===== src/rtl/spi_pingpong_ctrl_pkg.sv =====
// rtl/spi_pingpong_ctrl_pkg.sv - shared types and constants for the SPI ping-pong write sequencer
package spi_pp_pkg;

  typedef enum logic [2:0] {
    IDLE = 3'd0,
    HI   = 3'd1,
    LO   = 3'd2,
    DONE = 3'd3,
    SWAP = 3'd4
  } state_e;

  localparam int WORD_W     = 16;
  localparam int BYTE_W     = 8;
  localparam int DEF_WORDS  = 128;
  localparam int DEF_ADDR_W = 7;

endpackage


===== src/rtl/spi_pingpong_ctrl_if.sv =====
// rtl/spi_pingpong_ctrl_if.sv - byte input and RAM port-A write bundle of the sequencer
interface spi_pingpong_ctrl_if
  import spi_pp_pkg::*;
#(
  parameter int ADDR_W = DEF_ADDR_W
) ();

  logic              byte_received;
  logic [BYTE_W-1:0] received_data;
  logic              readya;
  logic              wea;
  logic [ADDR_W-1:0] addra;
  logic [WORD_W-1:0] dina;
  logic              finisha;

  modport master (
    input  byte_received,
    input  received_data,
    input  readya,
    output wea,
    output addra,
    output dina,
    output finisha
  );

  modport slave (
    output byte_received,
    output received_data,
    output readya,
    input  wea,
    input  addra,
    input  dina,
    input  finisha
  );

endinterface


===== src/rtl/spi_pingpong_ctrl_sync_edge.sv =====
// rtl/spi_pingpong_ctrl_sync_edge.sv - 2-flop synchronizer with registered rise/fall pulses, idles high
module sync_edge (
  input  logic clk,
  input  logic rst_n,
  input  logic d,
  output logic level,
  output logic rise,
  output logic fall
);

  logic s1_q, s1_d;
  logic s2_q, s2_d;
  logic s3_q, s3_d;
  logic rise_q, rise_d;
  logic fall_q, fall_d;

  always_comb begin
    s1_d   = d;
    s2_d   = s1_q;
    s3_d   = s2_q;
    rise_d = s2_q & ~s3_q;
    fall_d = ~s2_q & s3_q;
  end

  always_ff @(posedge clk or negedge rst_n) begin
    if (!rst_n) begin
      s1_q   <= 1'b1;
      s2_q   <= 1'b1;
      s3_q   <= 1'b1;
      rise_q <= 1'b0;
      fall_q <= 1'b0;
    end else begin
      s1_q   <= s1_d;
      s2_q   <= s2_d;
      s3_q   <= s3_d;
      rise_q <= rise_d;
      fall_q <= fall_d;
    end
  end

  // level is taken one flop late so it changes in the same cycle as the pulse
  assign level = s3_q;
  assign rise  = rise_q;
  assign fall  = fall_q;

endmodule


===== src/rtl/spi_pingpong_ctrl.sv =====
// rtl/spi_pingpong_ctrl.sv - packs SPI bytes MSB-first into 16-bit words and fills ping-pong RAM banks
module spi_pingpong_ctrl
  import spi_pp_pkg::*;
#(
  parameter int WORDS         = DEF_WORDS,
  parameter int ADDR_W        = DEF_ADDR_W,
  parameter bit FLUSH_ON_SSEL = 1'b1
) (
  input  logic                clk,
  input  logic                rst_n,
  input  logic                ssel,
  spi_pingpong_ctrl_if.master bus,
  output logic [ADDR_W:0]     fill_level,
  output logic                overflow,
  output logic [7:0]          drop_cnt
);

  localparam logic [ADDR_W:0] LAST = (ADDR_W+1)'(WORDS - 1);

  logic ssel_lvl, frame_start, frame_end;
  logic in_frame, byte_v;

  state_e            state_q, state_d;
  logic [BYTE_W-1:0] hi_q, hi_d;
  logic [ADDR_W:0]   fill_q, fill_d;
  logic              wea_q, wea_d;
  logic [ADDR_W-1:0] addra_q, addra_d;
  logic [WORD_W-1:0] dina_q, dina_d;
  logic              fin_q, fin_d;
  logic              ovf_q, ovf_d;
  logic [7:0]        drop_q, drop_d;
  logic              swap1_q, swap1_d;

  sync_edge u_ssel_sync (
    .clk   (clk),
    .rst_n (rst_n),
    .d     (ssel),
    .level (ssel_lvl),
    .rise  (frame_end),
    .fall  (frame_start)
  );

  assign in_frame = ~ssel_lvl;
  // a byte landing with the deselect edge still belongs to the frame
  assign byte_v   = bus.byte_received & (in_frame | frame_end);

  always_comb begin
    state_d = state_q;
    hi_d    = hi_q;
    fill_d  = fill_q;
    wea_d   = 1'b0;
    addra_d = addra_q;
    dina_d  = dina_q;
    fin_d   = 1'b0;
    ovf_d   = ovf_q;
    drop_d  = drop_q;
    swap1_d = 1'b0;

    case (state_q)
      IDLE: begin
        if (frame_start) begin
          if (bus.readya) begin
            state_d = HI;
          end else begin
            state_d = SWAP;
            swap1_d = 1'b1;
          end
        end
      end
      HI: begin
        if (byte_v) begin
          hi_d    = bus.received_data;
          state_d = LO;
        end
        if (frame_end) begin
          state_d = (FLUSH_ON_SSEL && fill_q != '0) ? DONE : IDLE;
        end
      end
      LO: begin
        if (byte_v) begin
          wea_d   = 1'b1;
          addra_d = fill_q[ADDR_W-1:0];
          dina_d  = {hi_q, bus.received_data};
          fill_d  = fill_q + 1'b1;
          state_d = (fill_q == LAST) ? DONE : HI;
        end
        // a full bank and a frame end together collapse into one DONE
        if (frame_end && state_d != DONE) begin
          state_d = (FLUSH_ON_SSEL && fill_d != '0) ? DONE : IDLE;
        end
      end
      DONE: begin
        fin_d   = 1'b1;
        fill_d  = '0;
        state_d = SWAP;
        swap1_d = 1'b1;
      end
      SWAP: begin
        // readya may still show the bank we just finished, so skip one cycle
        if (!swap1_q && bus.readya) begin
          state_d = in_frame ? HI : IDLE;
        end
      end
      default: state_d = IDLE;
    endcase

    if (byte_v && (state_q == DONE || state_q == SWAP)) begin
      ovf_d = 1'b1;
      if (drop_q != 8'hFF) begin
        drop_d = drop_q + 8'd1;
      end
    end
  end

  always_ff @(posedge clk or negedge rst_n) begin
    if (!rst_n) begin
      state_q <= IDLE;
      hi_q    <= '0;
      fill_q  <= '0;
      wea_q   <= 1'b0;
      addra_q <= '0;
      dina_q  <= '0;
      fin_q   <= 1'b0;
      ovf_q   <= 1'b0;
      drop_q  <= '0;
      swap1_q <= 1'b0;
    end else begin
      state_q <= state_d;
      hi_q    <= hi_d;
      fill_q  <= fill_d;
      wea_q   <= wea_d;
      addra_q <= addra_d;
      dina_q  <= dina_d;
      fin_q   <= fin_d;
      ovf_q   <= ovf_d;
      drop_q  <= drop_d;
      swap1_q <= swap1_d;
    end
  end

  assign bus.wea     = wea_q;
  assign bus.addra   = addra_q;
  assign bus.dina    = dina_q;
  assign bus.finisha = fin_q;
  assign fill_level  = fill_q;
  assign overflow    = ovf_q;
  assign drop_cnt    = drop_q;

endmodule


===== src/flat_wrapper.sv =====
// flat-port wrapper written by rule: the top's interface ports become plain ports
module spi_pingpong_ctrl_flat import spi_pp_pkg::*;
#(
  parameter int WORDS         = DEF_WORDS,
  parameter int ADDR_W        = DEF_ADDR_W,
  parameter bit FLUSH_ON_SSEL = 1'b1
)
  (clk, rst_n, ssel, fill_level, overflow, drop_cnt, bus_byte_received, bus_received_data, bus_readya, bus_wea, bus_addra, bus_dina, bus_finisha);
  spi_pingpong_ctrl_if #(.ADDR_W(ADDR_W)) bus_i ();
  input  logic clk;
  input  logic rst_n;
  input  logic ssel;
  output logic [ADDR_W:0] fill_level;
  output logic overflow;
  output logic [7:0] drop_cnt;
  input wire logic [$bits(bus_i.byte_received)-1:0] bus_byte_received;
  input wire logic [$bits(bus_i.received_data)-1:0] bus_received_data;
  input wire logic [$bits(bus_i.readya)-1:0] bus_readya;
  output wire logic [$bits(bus_i.wea)-1:0] bus_wea;
  output wire logic [$bits(bus_i.addra)-1:0] bus_addra;
  output wire logic [$bits(bus_i.dina)-1:0] bus_dina;
  output wire logic [$bits(bus_i.finisha)-1:0] bus_finisha;
  assign bus_i.byte_received = bus_byte_received;
  assign bus_i.received_data = bus_received_data;
  assign bus_i.readya = bus_readya;
  assign bus_wea = bus_i.wea;
  assign bus_addra = bus_i.addra;
  assign bus_dina = bus_i.dina;
  assign bus_finisha = bus_i.finisha;
  spi_pingpong_ctrl #(.WORDS(WORDS), .ADDR_W(ADDR_W), .FLUSH_ON_SSEL(FLUSH_ON_SSEL)) u_core (.clk(clk), .rst_n(rst_n), .ssel(ssel), .bus(bus_i), .fill_level(fill_level), .overflow(overflow), .drop_cnt(drop_cnt));
endmodule

===== config.mk =====
export PLATFORM = asap7
export DESIGN_NAME = spi_pingpong_ctrl_flat
export DESIGN_NICKNAME = d
export VERILOG_FILES = /design/src/rtl/spi_pingpong_ctrl_pkg.sv /design/src/rtl/spi_pingpong_ctrl_if.sv /design/src/rtl/spi_pingpong_ctrl_sync_edge.sv /design/src/rtl/spi_pingpong_ctrl.sv /design/src/flat_wrapper.sv
export SDC_FILE = /design/constraint.sdc
export NUM_CORES = 1
export LEC_CHECK = 0
export ABC_AREA = 1
export BUFFER_PORTS_ARGS = -buffer_cell BUFx2_ASAP7_75t_R
export CAP_MARGIN = 20
export CELL_PAD_IN_SITES_DETAIL_PLACEMENT = 0
export CELL_PAD_IN_SITES_GLOBAL_PLACEMENT = 1
export CORE_AREA = 3 3 11.5 13.8
export CORNER = TC
export DETAILED_ROUTE_END_ITERATION = 8
export DIE_AREA = 0 0 14.5 16.8
export PLACE_DENSITY = 0.95
export SYNTH_ARGS = -nofsm -noshare
export SYNTH_HDL_FRONTEND = slang
export SYNTH_SLANG_ARGS = --single-unit

===== constraint.sdc =====
# times in ps, capacitances in fF
create_clock -name clk -period 520 [get_ports clk]
set_input_delay 0 -clock clk [delete_from_list [all_inputs] [get_ports clk]]
set_output_delay 0 -clock clk [all_outputs]
set_load 1 [all_outputs]

# After elaboration in Yosys (flattened, before gate mapping)
# Cells that the tools add are included.
[totals] regBits=59 latch_bits=0 ramBits=0 romBits=0 output_inout_bits=42 wordCells=68 n_memories=0
[op_classes] add_sub_neg=2 mul=0 div=0 magnitude_cmp=0 eq_ne=10 shifts=0 n_mux=22 n_bitwise=6 n_reduce_logical=13
[ops] cell="2-to-1 mux 3 bit" count=8
[ops] cell="adder 8 x 1 -> 8 bit (second input constant)" count=2
[ops] cell="2-to-1 mux 8 bit" count=2
[ops] cell="case mux 8 bit (2 select lines)" count=1
[ops] cell="nonzero test 8 bit" count=2
[ops] cell="case mux 3 bit (5 select lines)" count=1
[ops] cell="equality test 8 x 7 -> 1 bit (second input constant)" count=1
[ops] cell="inequality test 8 bit (second input constant)" count=1
[ops] cell="equality test 3 x 2 -> 1 bit (second input constant)" count=2
[ops] cell="2-to-1 mux 1 bit" count=6
[ops] cell="2-to-1 mux 2 bit" count=3
[ops] cell="inequality test 3 x 2 -> 1 bit (second input constant)" count=2
[ops] cell="AND reduction 2 bit" count=3
[ops] cell="bitwise AND 1 bit" count=3
[ops] cell="equality test 3 x 1 -> 1 bit (second input constant)" count=1
[ops] cell="equality test 3 bit (second input constant)" count=1
[ops] cell="logical AND 1 bit" count=3
[ops] cell="zero test 3 bit" count=1
[ops] cell="AND reduction 3 bit" count=1
[ops] cell="inequality test 2 x 1 -> 1 bit (second input constant)" count=1
[ops] cell="inequality test 2 bit (second input constant)" count=1
[ops] cell="inverter 1 bit" count=2
[ops] cell="case mux 1 bit (2 select lines)" count=1
[ops] cell="nonzero test 2 bit" count=1
[ops] cell="other kinds (3)" count=3

# Longest topological paths before layout
# Gate-level depths: netlist of the first run.
[logic_depth] ltp_word=9 mapped_depth=10 mapped_depth_nobuf=10

# Cells and area by module
# Synthesis of the first run repeated with hierarchy kept, for this count alone.
[unflattened] hier_cells=307 hier_area_um2=43.565
[by_module_without_submodules] mod="spi_pingpong_ctrl" instances=1 cells_per_inst=294 area_each_um2=41.028 seq_area_each_um2=20.470
[by_module_without_submodules] mod="sync_edge" instances=1 cells_per_inst=13 area_each_um2=2.537 seq_area_each_um2=1.895

# Worst setup path after synthesis of the first run
# OpenSTA, ideal clock, no wires.
[synth_timing] kind="reg2reg" from="register u_core.u_ssel_sync.s3_q (netlist: u_core.u_ssel_sync.level)" to="register u_core.state_q[0]" setup_ps=23.9 t_arrival_ps=263.8 setup_slack_ps=232.3 stages_incl_launch_ff=10 path_buffers=0 path_cell_list="DFFASRHQNx1 > INVx2 > AOI21x1 > NAND3x2 > XOR2x2 > NAND2x1 > NOR2x1 > AOI21x1 > OAI21x1 > AOI21x1"
[synth_between] elab_chain_len=9
[synth_lines] item="start: declaration" line_no="spi_pingpong_ctrl_sync_edge.sv:13" rtl="logic s3_q, s3_d;"
[synth_lines] item="start signal: assignment" line_no="spi_pingpong_ctrl_sync_edge.sv:29" rtl="s3_q <= 1'b1;"
[synth_lines] item="start signal: assignment" line_no="spi_pingpong_ctrl_sync_edge.sv:35" rtl="s3_q <= s3_d;"
[synth_lines] item="inverter 1 bit" line_no="spi_pingpong_ctrl.sv:43" rtl="assign in_frame = ~ssel_lvl;"
[synth_lines] item="bitwise OR 1 bit" line_no="spi_pingpong_ctrl.sv:45" rtl="assign byte_v = bus.byte_received & (in_frame | frame_end);"
[synth_lines] item="bitwise AND 1 bit" line_no="spi_pingpong_ctrl.sv:45"
[synth_lines] item="2-to-1 mux 8 bit / 2-to-1 mux 3 bit (equally long branches)" line_no="spi_pingpong_ctrl.sv:80" rtl="if (byte_v) begin"
[synth_lines] item="2-to-1 mux 8 bit / 2-to-1 mux 3 bit (equally long branches)" line_no="spi_pingpong_ctrl.sv:59" rtl="case (state_q)"
[synth_lines] item="nonzero test 8 bit / inequality test 3 x 2 -> 1 bit (equally long branches)" line_no="spi_pingpong_ctrl.sv:89, spi_pingpong_ctrl.sv:88"
[synth_lines] item="2-to-1 mux 2 bit / logical AND 1 bit (equally long branches)" line_no="spi_pingpong_ctrl.sv:89, spi_pingpong_ctrl.sv:88"
[synth_lines] item="2-to-1 mux 3 bit" line_no="spi_pingpong_ctrl.sv:88" rtl="if (frame_end && state_d != DONE) begin"
[synth_lines] item="case mux 3 bit (5 select lines)" line_no="spi_pingpong_ctrl.sv:59"
[synth_lines] item="end signal: assignment" line_no="spi_pingpong_ctrl.sv:128" rtl="state_q <= state_d;"
[synth_lines] item="end: declaration" line_no="spi_pingpong_ctrl.sv:23" rtl="state_e state_q, state_d;"
# Parallel ways exist; a longest one is shown, timed or not. The select of a mux whose other input is x is not followed.
# A chain may end at the register's enable or synchronous reset.

# Worst setup path after layout of the first run
# Ends and elaborated chain as after synthesis.

==> results of run 1 <==
kinds of logic (layout without fill, tap and decap cells):
family | Yosys count | after routing | synth area share (%)
compound gates | 68 | 68 | 16.1
buf+inv | 81 | 178 | 9.42
xor+xnor | 9 | 9 | 3.39
other cells | 1 | 59 | 0.102
flops | 59 | 59 | 52.0
simple gates | 86 | 86 | 19.0
sequential cells by signal, summed over array words and instances, names as in the netlist:
| signal | flops |
|---|---|
| u_core.swap1_q | 1 |
| u_core.bus.finisha | 1 |
| u_core.u_ssel_sync.rise | 1 |
| u_core.state_q | 3 |
| u_core.overflow | 1 |
| u_core.hi_q | 8 |
| u_core.fill_level | 8 |
| u_core.u_ssel_sync.s1_q | 1 |
| u_core.u_ssel_sync.fall | 1 |
| u_core.bus.wea | 1 |
| u_core.u_ssel_sync.level | 1 |
| u_core.u_ssel_sync.s2_q | 1 |
| u_core.bus.dina | 16 |
| u_core.bus.addra | 7 |
| u_core.drop_cnt | 8 |
cell usage after synthesis:
cell type | number | area [um^2]
AND2x2 | 4 | 0.350
AND3x1 | 39 | 3.41
AND4x1 | 2 | 0.204
AND4x2 | 1 | 0.117
AO21x1 | 38 | 3.32
AO22x1 | 4 | 0.525
AO32x1 | 2 | 0.233
AOI21x1 | 8 | 0.933
AOI22x1 | 1 | 0.146
BUFx2 | 12 | 0.875
BUFx6f | 1 | 0.146
DFFASRHQNx1 | 59 | 22.4
INVx1 | 65 | 2.84
INVx2 | 2 | 0.117
INVx3 | 1 | 0.0729
NAND2x1 | 15 | 1.31
NAND2x2 | 1 | 0.146
NAND3x1 | 2 | 0.321
NAND3x2 | 1 | 0.292
NOR2x1 | 17 | 1.49
NOR2x2 | 1 | 0.146
NOR3x1 | 2 | 0.321
OA21x2 | 4 | 0.408
OAI21x1 | 9 | 1.05
OAI22x1 | 2 | 0.292
OR3x1 | 1 | 0.0875
TIEHIx1 | 1 | 0.0437
XOR2x1 | 1 | 0.175
XOR2x2 | 8 | 1.28
worst max path at each step:
| stage | endpoint | slack (ps) | depth (start not counted) | startpoint |
|---|---|---|---|---|
| after floorplan | u_core.state_q[0] | 232 | 9 | u_core.u_ssel_sync.level |
| after global placement | u_core.state_q[0] | 148 | 11 | u_core.u_ssel_sync.level |
| after detailed placement | u_core.state_q[0] | 186 | 10 | u_core.u_ssel_sync.level |
| after CTS | u_core.state_q[0] | 184 | 10 | u_core.u_ssel_sync.level |
| after global routing | u_core.state_q[0] | 170 | 10 | u_core.u_ssel_sync.level |
| final | u_core.state_q[0] | 183 | 10 | u_core.u_ssel_sync.level |
routing by layer:
layer | routed length [um] | vias to the layer above | track usage (%)
M5 | 38 | 0 | 1.63
M3 | 469 | 166 | 9.68
M6 | 0 | 0 | 0
M4 | 88 | 43 | 2.31
M1 | - | 1202 | -
M7 | 0 | - | 0
M2 | 306 | 1710 | 8.77
layout make-up:
| class | instances | area share [%] |
|---|---|---|
| flip-flops and latches | 59 | 40.4 |
| clock buffers | 14 | 2.45 |
| multi-input cells | 163 | 29.9 |
| tie cells | 59 | 4.67 |
| inverters | 68 | 5.48 |
| repair buffers | 95 | 12.8 |
| clock inverters | 1 | 0.132 |
| well taps | 78 | 4.11 |
critical path: stages (launching register included):
cell         delay [ps]
DFFASRHQNx1          82
INVx2                17
AOI21x1              49
BUFx6f               39
NAND2x2              15
XOR2x2               36
NAND3x1              18
NOR2x1               14
AOI21x1              18
OAI21x1              14
AOI21x1              15
power groups by stage:
stage / sequential (uW) / combinational, uW / clock, uW
after CTS: 196 / 215 / 89.3
final: 196 / 213 / 88.9
after floorplan: 194 / 163 / 0
after global placement: 199 / 208 / 0
after detailed placement: 200 / 211 / 0
after global routing: 199 / 228 / 94.1
per-stage QoR:
stage,cell area (um^2),hold slack [ps],setup WS (ps),utilization [%],std cells
after floorplan,45.6,-26.7,232,-,362
after global placement,51.1,5.48,148,57.6,485
after detailed placement,51.2,5.58,186,57.8,486
after CTS,54.6,0.149,184,61.6,528
after global routing,55.3,-0.270,170,62.3,537
final,55.3,5.10,183,62.3,537
==> impl_metrics.yaml, run 1 <==
run_status:
  status: "finished, final reports clean"
run:
  maxCapViolations: 0
power:
  p_int_uw: 313
  irDropWorstVdd_mv: 2.07
  p_leak_uw: 0.0378
  p_switching_uw: 185
  p_per_area_mw_per_mm2: 9000
  switching_share_pct: 37.1
  power.sequential.fraction_pct: 39.4
  power.total_uw: 498
  comb_power_share_pct: 42.7
  power.share.clock_pct: 17.9
cts:
  cts_buffers: 9
  htreeDepth: 3
  holdBufCountCts: 27
  clockBufferDepth: 2
  cts_setup_buffers: 0
  insertion_delay_ps: 61
  post_cts_resize_count: 0
  clockRootBuffer: "BUFx2"
  cts.sinks: 59
  clk_pin_slew_ps: 29
  cts_tree: "built"
final_layout:
  seq_area_um2: 22.4
  final_common_cell: "BUFx2"
  num_antenna_cells: 0
  nets: 468
  nFillCells: 474
  areaGrowthSynthToFinish_pct: 28.5
  final_cell_mix: "BUFx2, INVx1, DFFASRHQNx1, TIEHIx1, AND3x1"
  multiInputGateArea_um2: 16.6
  drive_gt1_share_pct: 29.0
die:
  die_h_um: 16.8
  io_pins: 55
  core_area_um2: 88.7
  fp.dieW_um: 14.5
  die_area_um2: 244
  rows: 39
  start_util_pct: 48.5
timing:
  slew_violations: 0
  setup_viol: 0
  fmax_ghz: 2.97
  fin_crit_ps: 337
  tightest_slew_ps: 160
  timing.setup.tns_ps: 0
  rsz0062_at_grt: "no"
  final-hold-violation-count: 0
  relSlewSlack_pct: 50.1
  clock_skew_ps: 4.81
  finalCritPeriodShare_pct: 64.7
place:
  gp_congestion: 0.535
  port_buffers: 54
  hpwl_um: 703
yosys:
  synthCells: 304
  synth_cell_types: 29
  postSynthAreaPerCell_um2: 0.142
  yosysWarnings: 1
  yosysSeqAreaShare_pct: 52.0
  syn_area_um2: 43.0
  ys_ff_latch: 59
drt:
  drc_errors: 0
  avgRoutedWirePerCell_um: 1.68
  ant_nets: 0
  first_iter_violations: 84
  vias: 3121
  first_pass_iters: 4
  drt_wl_total_um: 902
  drt-vias-per-instance: 5.81
global_routing:
  grt-ovfl-total: 0
  grt_pass1_wl_um: 1460
  grtUsageTotal_pct: 4.61
  grt_max_degree: 39
  grt_pass1_vias: 2965
critical_path:
  required_ps: 563
  end_kind: "flop"
  critPathMaxFanout: 10
  start_kind: "flop"
  worst_ep_arrival_time_ps: 380
  worstSetupPathType: "reg2reg"
  r2r_start: "u_core.u_ssel_sync.level"
  ff2ff_path_depth: 10
  r2r-end: "u_core.state_q[0]"
  rrSetupSlack_ps: 183
worst_hold_path:
  hp-class: "in2reg"
  hold_start: "bus_received_data[7]"
  whs_path_depth: 5
  min_to: "u_core.bus.dina[7]"
(Power assumes the default switching activity.)
==> inputs of run 2 (changes only) <==
--- a/config.mk
+++ b/config.mk
@@ -5,16 +5,16 @@
 export SDC_FILE = /design/constraint.sdc
 export NUM_CORES = 1
 export LEC_CHECK = 0
-export ABC_AREA = 1
+export ABC_AREA = 0
 export BUFFER_PORTS_ARGS = -buffer_cell BUFx2_ASAP7_75t_R
 export CAP_MARGIN = 20
 export CELL_PAD_IN_SITES_DETAIL_PLACEMENT = 0
 export CELL_PAD_IN_SITES_GLOBAL_PLACEMENT = 1
-export CORE_AREA = 3 3 11.5 13.8
+export CORE_AREA = 3 3 12.2 14.7
 export CORNER = TC
 export DETAILED_ROUTE_END_ITERATION = 8
-export DIE_AREA = 0 0 14.5 16.8
-export PLACE_DENSITY = 0.95
+export DIE_AREA = 0 0 15.2 17.7
+export PLACE_DENSITY = 0.85
 export SYNTH_ARGS = -nofsm -noshare
 export SYNTH_HDL_FRONTEND = slang
 export SYNTH_SLANG_ARGS = --single-unit
==> constraint.sdc (replaced) <==
# times in ps, capacitances in fF
create_clock -name clk -period 290 [get_ports clk]
set_input_delay 0 -clock clk [delete_from_list [all_inputs] [get_ports clk]]
set_output_delay 0 -clock clk [all_outputs]
set_load 1 [all_outputs]
==> run 2 against run 1 <==
Effect of this change: the flow now finishes with violations (negative hold slack); maximum frequency grew 23%; sequential power grew 120%; total power grew 120%; sequential share of layout area shrank 0.42 points; final cell count grew 0.19%; synthesized cell count shrank 5.9%; worst hold slack lost 7.3 ps; core utilization shrank 8.3 points; global-route usage shrank 0.27 points.
==> impl_metrics.yaml, run 2 <==
yosys:
  synth_fa_ha_area_share_pct: 0
  synth-simple-area-share_pct: 17.7
  yosysWarnings: 1
  synth_comb_area_leader: "compound AO/OA/AOI/OAI gates"
  yosysSeqAreaShare_pct: 53.1
  postSynthAreaPerCell_um2: 0.147
  synth_compound_area_share_pct: 18.3
  synth_top_area_share_pct: 53.1
  ys.flop_type: "DFFASRHQNx1"
  synthCells: 286
  yosys.area.top_type: "DFFASRHQNx1"
  yosys-top-cells-area: "DFFASRHQNx1, AO21x1, OA21x2"
  synthXorXnorAreaFrac_pct: 2.35
  syn_area_um2: 42.2
  synthTopCellsByCount: "DFFASRHQNx1, INVx1, AO21x1"
  ys_ff_latch: 59
  synth_async_sr_flop_share_pct: 100
  synth.most_common_cell: "DFFASRHQNx1"
  synth_cell_types: 32
timing:
  slew_violations: 0
  worst_slack_ps: 16.1
  final-hold-violation-count: 3
  fmax_ghz: 3.65
  hold_ws_ps: -2.17
  fin_crit_ps: 274
  clock_skew_ps: 3.62
  rsz0062_at_grt: "no"
  finalCritPeriodShare_pct: 94.5
  tightest_slew_ps: 114
  setup_viol: 0
  relSlewSlack_pct: 64.5
  timing.setup.tns_ps: 0
power:
  p_switching_uw: 402
  p_leak_uw: 0.0378
  switching_share_pct: 36.0
  p_per_area_mw_per_mm2: 20000
  power.share.clock_pct: 16.4
  irDropWorstVdd_mv: 6.72
  power.sequential.fraction_pct: 38.3
  power.total_uw: 1120
  comb_power_share_pct: 45.3
  p_int_uw: 716
critical_path:
  ff2ff_path_depth: 6
  worstPathCellList: "BUFx3 -> OR3x1 -> NOR2x2 -> NOR2x1 -> AO21x1 -> BUFx2"
  slowest_stage: "DFFASRHQNx1"
  worst_ep_arrival_time_ps: 331
  required_ps: 347
  critPathMaxFanout: 16
  r2r_start: "u_core.state_q[0]"
  crit_start: "u_core.state_q[0]"
  worstSetupPathType: "reg2reg"
  max_stage_delay_ps: 78
  end_kind: "flop"
  start_kind: "flop"
cts:
  cts_setup_buffers: 0
  cts_buffers: 9
  cts.sinks: 59
  insertion_delay_ps: 61
  cts_tree: "built"
  htreeDepth: 3
  clockBufferDepth: 2
  clk_pin_slew_ps: 21
  clockRootBuffer: "BUFx4"
  post_cts_resize_count: 0
drt:
  drt-vias-per-instance: 5.88
  wl_m3_um: 473
  first_iter_violations: 88
  m2Wirelength_um: 311
  avgRoutedWirePerCell_um: 1.75
  drc_errors: 0
  route.m4.wl_um: 101
  vias: 3163
  ant_nets: 0
  drt_wl_total_um: 939
  first_pass_iters: 4
final_layout:
  stdcell_count: 538
  largest_reg_flops: 16
  drive_gt1_share_pct: 36.8
  final_common_cell: "BUFx2"
  final_cell_mix: "BUFx2, DFFASRHQNx1, TIEHIx1"
  num_antenna_cells: 0
  areaGrowthSynthToFinish_pct: 32.6
  nets: 462
run:
  maxCapViolations: 0
global_routing:
  grt_pass1_wl_um: 1490
  grt_pass1_vias: 2893
  busiest_layer: "M2"
  grt_use_m4_pct: 2.10
  grt_max_degree: 35
  grtUsageTotal_pct: 4.33
  grt-ovfl-total: 0
  m2_usage_pct: 8.77
  m3_usage_pct: 8.48
die:
  die_area_um2: 269
  core_area_um2: 103
  die_h_um: 17.7
  fp.dieW_um: 15.2
  start_util_pct: 40.7
  io_pins: 55
  rows: 42
place:
  gp_congestion: 0.548
  dp_slack_ps: 32.2
  hpwl_um: 715
  place_inst: 487
  port_buffers: 54
worst_hold_path:
  hp-class: "in2async"
run_status:
  status: "finished with violations"
  violations: "negative hold slack"
==> run 2: cell count changes after synthesis, sizes merged, moves of 4 or more <==
| cell | change |
|---|---|
| OR4 | +7 |
| AO21 | -5 |
| XNOR2 | +6 |
| OR3 | +7 |
| AOI21 | -5 |
| OA21 | +19 |
| OR5 | +4 |
| NAND2 | +6 |
| AND3 | -30 |
| XOR2 | -9 |
| OAI21 | -4 |
| INV | -15 |
==> run 2: routing by layer <==
| layer | vias to the layer above | share of wire [%] |
|---|---|---|
| M7 | - | 0 |
| M6 | 0 | 0 |
| M5 | 2 | 5.6 |
| M4 | 62 | 11 |
| M3 | 189 | 50 |
| M2 | 1703 | 33 |
| M1 | 1207 | - |
==> run 2: worst max-delay path, delay by kind of cell (launching register included) <==
kind / cells / cell delay (ps)
AOI/OAI and AO/OA: 1 / 25
buffers and inverters: 2 / 56
DFF: 1 / 78
and+or+nand+nor: 3 / 105
==> run 2: stage by stage <==
stage / util [%] / cell area, um^2
detailed placement: 49.9 / 51.6
finish: 54.0 / 55.9
global route: 54.0 / 55.9
global placement: 49.9 / 51.6
floorplan: - / 44.7
CTS: 54.0 / 55.9
==> run 2: layout make-up <==
class / instances / area (um^2)
fillers: 582 / 47.6
flip-flops and latches: 59 / 22.4
multi-input cells: 160 / 16.2
repair buffers: 107 / 8.18
tie cells: 59 / 2.58
well taps: 84 / 2.45
inverters: 53 / 2.42
clock buffers: 11 / 1.30
clock inverters: 5 / 0.423
==> run 2: cells by family after synthesis <==
family | Yosys count
simple gates | 79
compound gates | 75
buf+inv | 66
flops | 59
xor+xnor | 6
other cells | 1
==> run 2: worst paths after layout <==
kind / to / slack [ps]
worst max register to register: u_core.hi_q[3] / 16
min in group clk: u_core.swap1_q / 2
worst max-delay path: u_core.hi_q[3] / 16
worst min register to register: u_core.u_ssel_sync.s2_q / 45
max in group asynchronous: u_core.u_ssel_sync.level / 226
worst min-delay path: u_core.fill_level[2] / -2
==> run 2: power by group through the flow <==
stage / clock, uW / combinational (uW) / sequential, uW
final: 183 / 507 / 428
after global routing: 195 / 540 / 435
after CTS: 186 / 516 / 428
after detailed placement: 0 / 488 / 435
after global placement: 0 / 483 / 433
after floorplan: 0 / 351 / 422
==> run 2: what timing repair did <==
action                                  4_1_cts  5_1_grt
endpoints found under the setup margin        0        0
hold endpoints to repair                     47        0
hold buffers                                 35        0
==> inputs of run 3 (changes only) <==
--- a/config.mk
+++ b/config.mk
@@ -5,15 +5,15 @@
 export SDC_FILE = /design/constraint.sdc
 export NUM_CORES = 1
 export LEC_CHECK = 0
-export ABC_AREA = 0
+export ABC_AREA = 1
 export BUFFER_PORTS_ARGS = -buffer_cell BUFx2_ASAP7_75t_R
 export CAP_MARGIN = 20
 export CELL_PAD_IN_SITES_DETAIL_PLACEMENT = 0
 export CELL_PAD_IN_SITES_GLOBAL_PLACEMENT = 1
-export CORE_AREA = 3 3 12.2 14.7
+export CORE_AREA = 3 3 12.3 14.8
 export CORNER = TC
 export DETAILED_ROUTE_END_ITERATION = 8
-export DIE_AREA = 0 0 15.2 17.7
+export DIE_AREA = 0 0 15.3 17.8
 export PLACE_DENSITY = 0.85
 export SYNTH_ARGS = -nofsm -noshare
 export SYNTH_HDL_FRONTEND = slang
==> run 3 against run 2 <==
Effect of this change: non-clock buffer count down 1; the flow now finishes without violations; routed wire length is 0.11% lower; sequential power decreased by 20%; total power decreased by 14%; design area increased by 2.4%; clock power rose by 15%; worst hold slack gained 6.5 ps; first-iteration DRC count shrank 59%; sequential cell count unchanged; register-to-register slack worse by 5 ps; core utilization rose by 0.64 points; sequential share of layout area fell by 0.93 points.
==> impl_metrics.yaml, run 3 (synthesized netlist as in run 1, its figures left out) <==
critical_path:
  slowest_stage: "DFFASRHQNx1"
  max_stage_delay_ps: 72
  required_ps: 334
  worstPathCellList: "INVx3 -> AND2x2 -> NAND2x1 -> NOR2x1 -> AND4x2 -> NOR2x2 -> BUFx6f -> NAND2x1 -> XOR2x2"
  critPathMaxFanout: 6
  end_kind: "flop"
  worst_ep_arrival_time_ps: 322
  start_kind: "flop"
  worstSetupPathType: "reg2reg"
  cp_common_cell: "NAND2x1"
timing:
  timing.setup.tns_ps: 0
  finalCritPeriodShare_pct: 96.1
  fin_crit_ps: 279
  setup_viol: 0
  relSlewSlack_pct: 54.4
  fmax_ghz: 3.59
  tightest_slew_ps: 146
  final-hold-violation-count: 0
  clock_skew_ps: 4.44
  rsz0062_at_grt: "no"
  slew_violations: 0
drt:
  drc_errors: 0
  vias: 3054
  m2Wirelength_um: 323
  drt-vias-per-instance: 5.50
  route.m4.wl_um: 98
  ant_nets: 0
  first_iter_violations: 36
  avgRoutedWirePerCell_um: 1.69
  drt_wl_total_um: 938
  wl_m3_um: 470
  first_pass_iters: 4
global_routing:
  grt_max_degree: 49
  grt_pass1_vias: 3031
  grt-ovfl-total: 0
  grtUsageTotal_pct: 4.33
  grt_pass1_wl_um: 1500
power:
  power.share.clock_pct: 21.8
  p_switching_uw: 340
  switching_share_pct: 35.2
  comb_power_share_pct: 42.7
  p_per_area_mw_per_mm2: 16900
  power.sequential.fraction_pct: 35.5
  irDropWorstVdd_mv: 5.46
  p_int_uw: 626
  p_leak_uw: 0.0415
final_layout:
  final_common_cell: "BUFx2"
  nets: 479
  final_cell_mix: "BUFx2, INVx1, DFFASRHQNx1, TIEHIx1, AND3x1"
  final_cell_area_um2: 57.2
  areaGrowthSynthToFinish_pct: 33.0
  num_antenna_cells: 0
  drive_gt1_share_pct: 30.8
  largest_reg_flops: 16
place:
  gp_congestion: 0.526
  port_buffers: 54
  hpwl_um: 736
  place_area_um2: 52.9
cts:
  htreeDepth: 3
  clk_pin_slew_ps: 22
  cts_buffers: 9
  cts_tree: "built"
  clockBufferDepth: 2
  cts.sinks: 59
  clockRootBuffer: "BUFx4"
  post_cts_resize_count: 0
  insertion_delay_ps: 63
run:
  maxCapViolations: 0
die:
  rows: 42
  start_util_pct: 41.1
  core_area_um2: 105
  die_area_um2: 272
  fp.dieW_um: 15.3
  die_h_um: 17.8
  io_pins: 55
run_status:
  status: "finished, final reports clean"
worst_hold_path:
  hp-class: "in2reg"
==> run 3: cell types whose count changed in the layout (fill, tap and decap cells not counted), moves of 7 or more <==
cell	previous run	this run
OA21x2	23	4
BUFx3	16	23
OR4x1	7	0
AND3x1	9	39
BUFx2	89	81
XOR2x2	0	8
OR3x1	8	1
INVx1	48	65
==> run 3: per-layer routing <==
metal	up-vias	track usage (%)	part of all wire, %
M1	1225	-	-
M2	1648	8.10	34
M3	144	8.75	50
M4	37	2.22	10
M5	0	2.11	4.8
M6	0	0	0
M7	-	0	0
==> run 3: worst max-delay path, delay by kind of cell (launching register included) <==
| family | cells | cell delay (ps) |
|---|---|---|
| xor+xnor | 1 | 23 |
| buf+inv | 2 | 39 |
| simple gates | 6 | 126 |
| flops | 1 | 72 |
==> run 3: power by group through the flow <==
stage | logic, uW | clock network, uW | registers, uW
finish | 413 | 210 | 343
global route | 441 | 222 | 347
CTS | 420 | 213 | 344
detailed placement | 412 | 0 | 350
global placement | 408 | 0 | 348
floorplan | 292 | 0 | 348
==> run 3: stage by stage <==
step / worst slack, ps / power [uW] / hold slack (ps) / instances / utilization [%]
global placement: 16.6 / 756 / 5.61 / 508 / 50.5
floorplan: 2.30 / 639 / -26.7 / 362 / -
CTS: 8.35 / 976 / 3.06 / 551 / 54.3
finish: 11.2 / 966 / 4.38 / 555 / 54.6
detailed placement: 9.42 / 762 / 5.61 / 508 / 50.5
global route: 3.45 / 1010 / 1.27 / 555 / 54.6
==> run 3: timing repair <==
item | in CTS | in global routing
hold buffers | 27 | 0
setup buffers | 0 | 4
endpoints found under the setup margin | 0 | 3
endpoints found under the hold margin | 33 | 0
==> run 3: worst paths after layout <==
path / cells after the start / slack (ps) / to / from
setup / recovery: 9 / 11 / u_core.drop_cnt[1] / u_core.drop_cnt[2]
hold / removal: 5 / 4 / u_core.hi_q[4] / bus_received_data[4]
setup reg to reg: 9 / 11 / u_core.drop_cnt[1] / u_core.drop_cnt[2]
hold reg to reg: 1 / 48 / u_core.u_ssel_sync.s2_q / u_core.u_ssel_sync.s1_q
max in group asynchronous: 5 / 228 / u_core.swap1_q / rst_n
min in group asynchronous: 6 / 16 / u_core.bus.addra[4] / rst_n
==> run 3: final cells by class <==
type	instances	area, um^2
fill	588	47.5
sequential	59	22.4
multi-input combinational	163	16.6
timing repair buffer	106	8.21
inverter	68	3.03
tie	59	2.58
tap	84	2.45
clock buffer	14	1.85
clock inverter	2	0.160
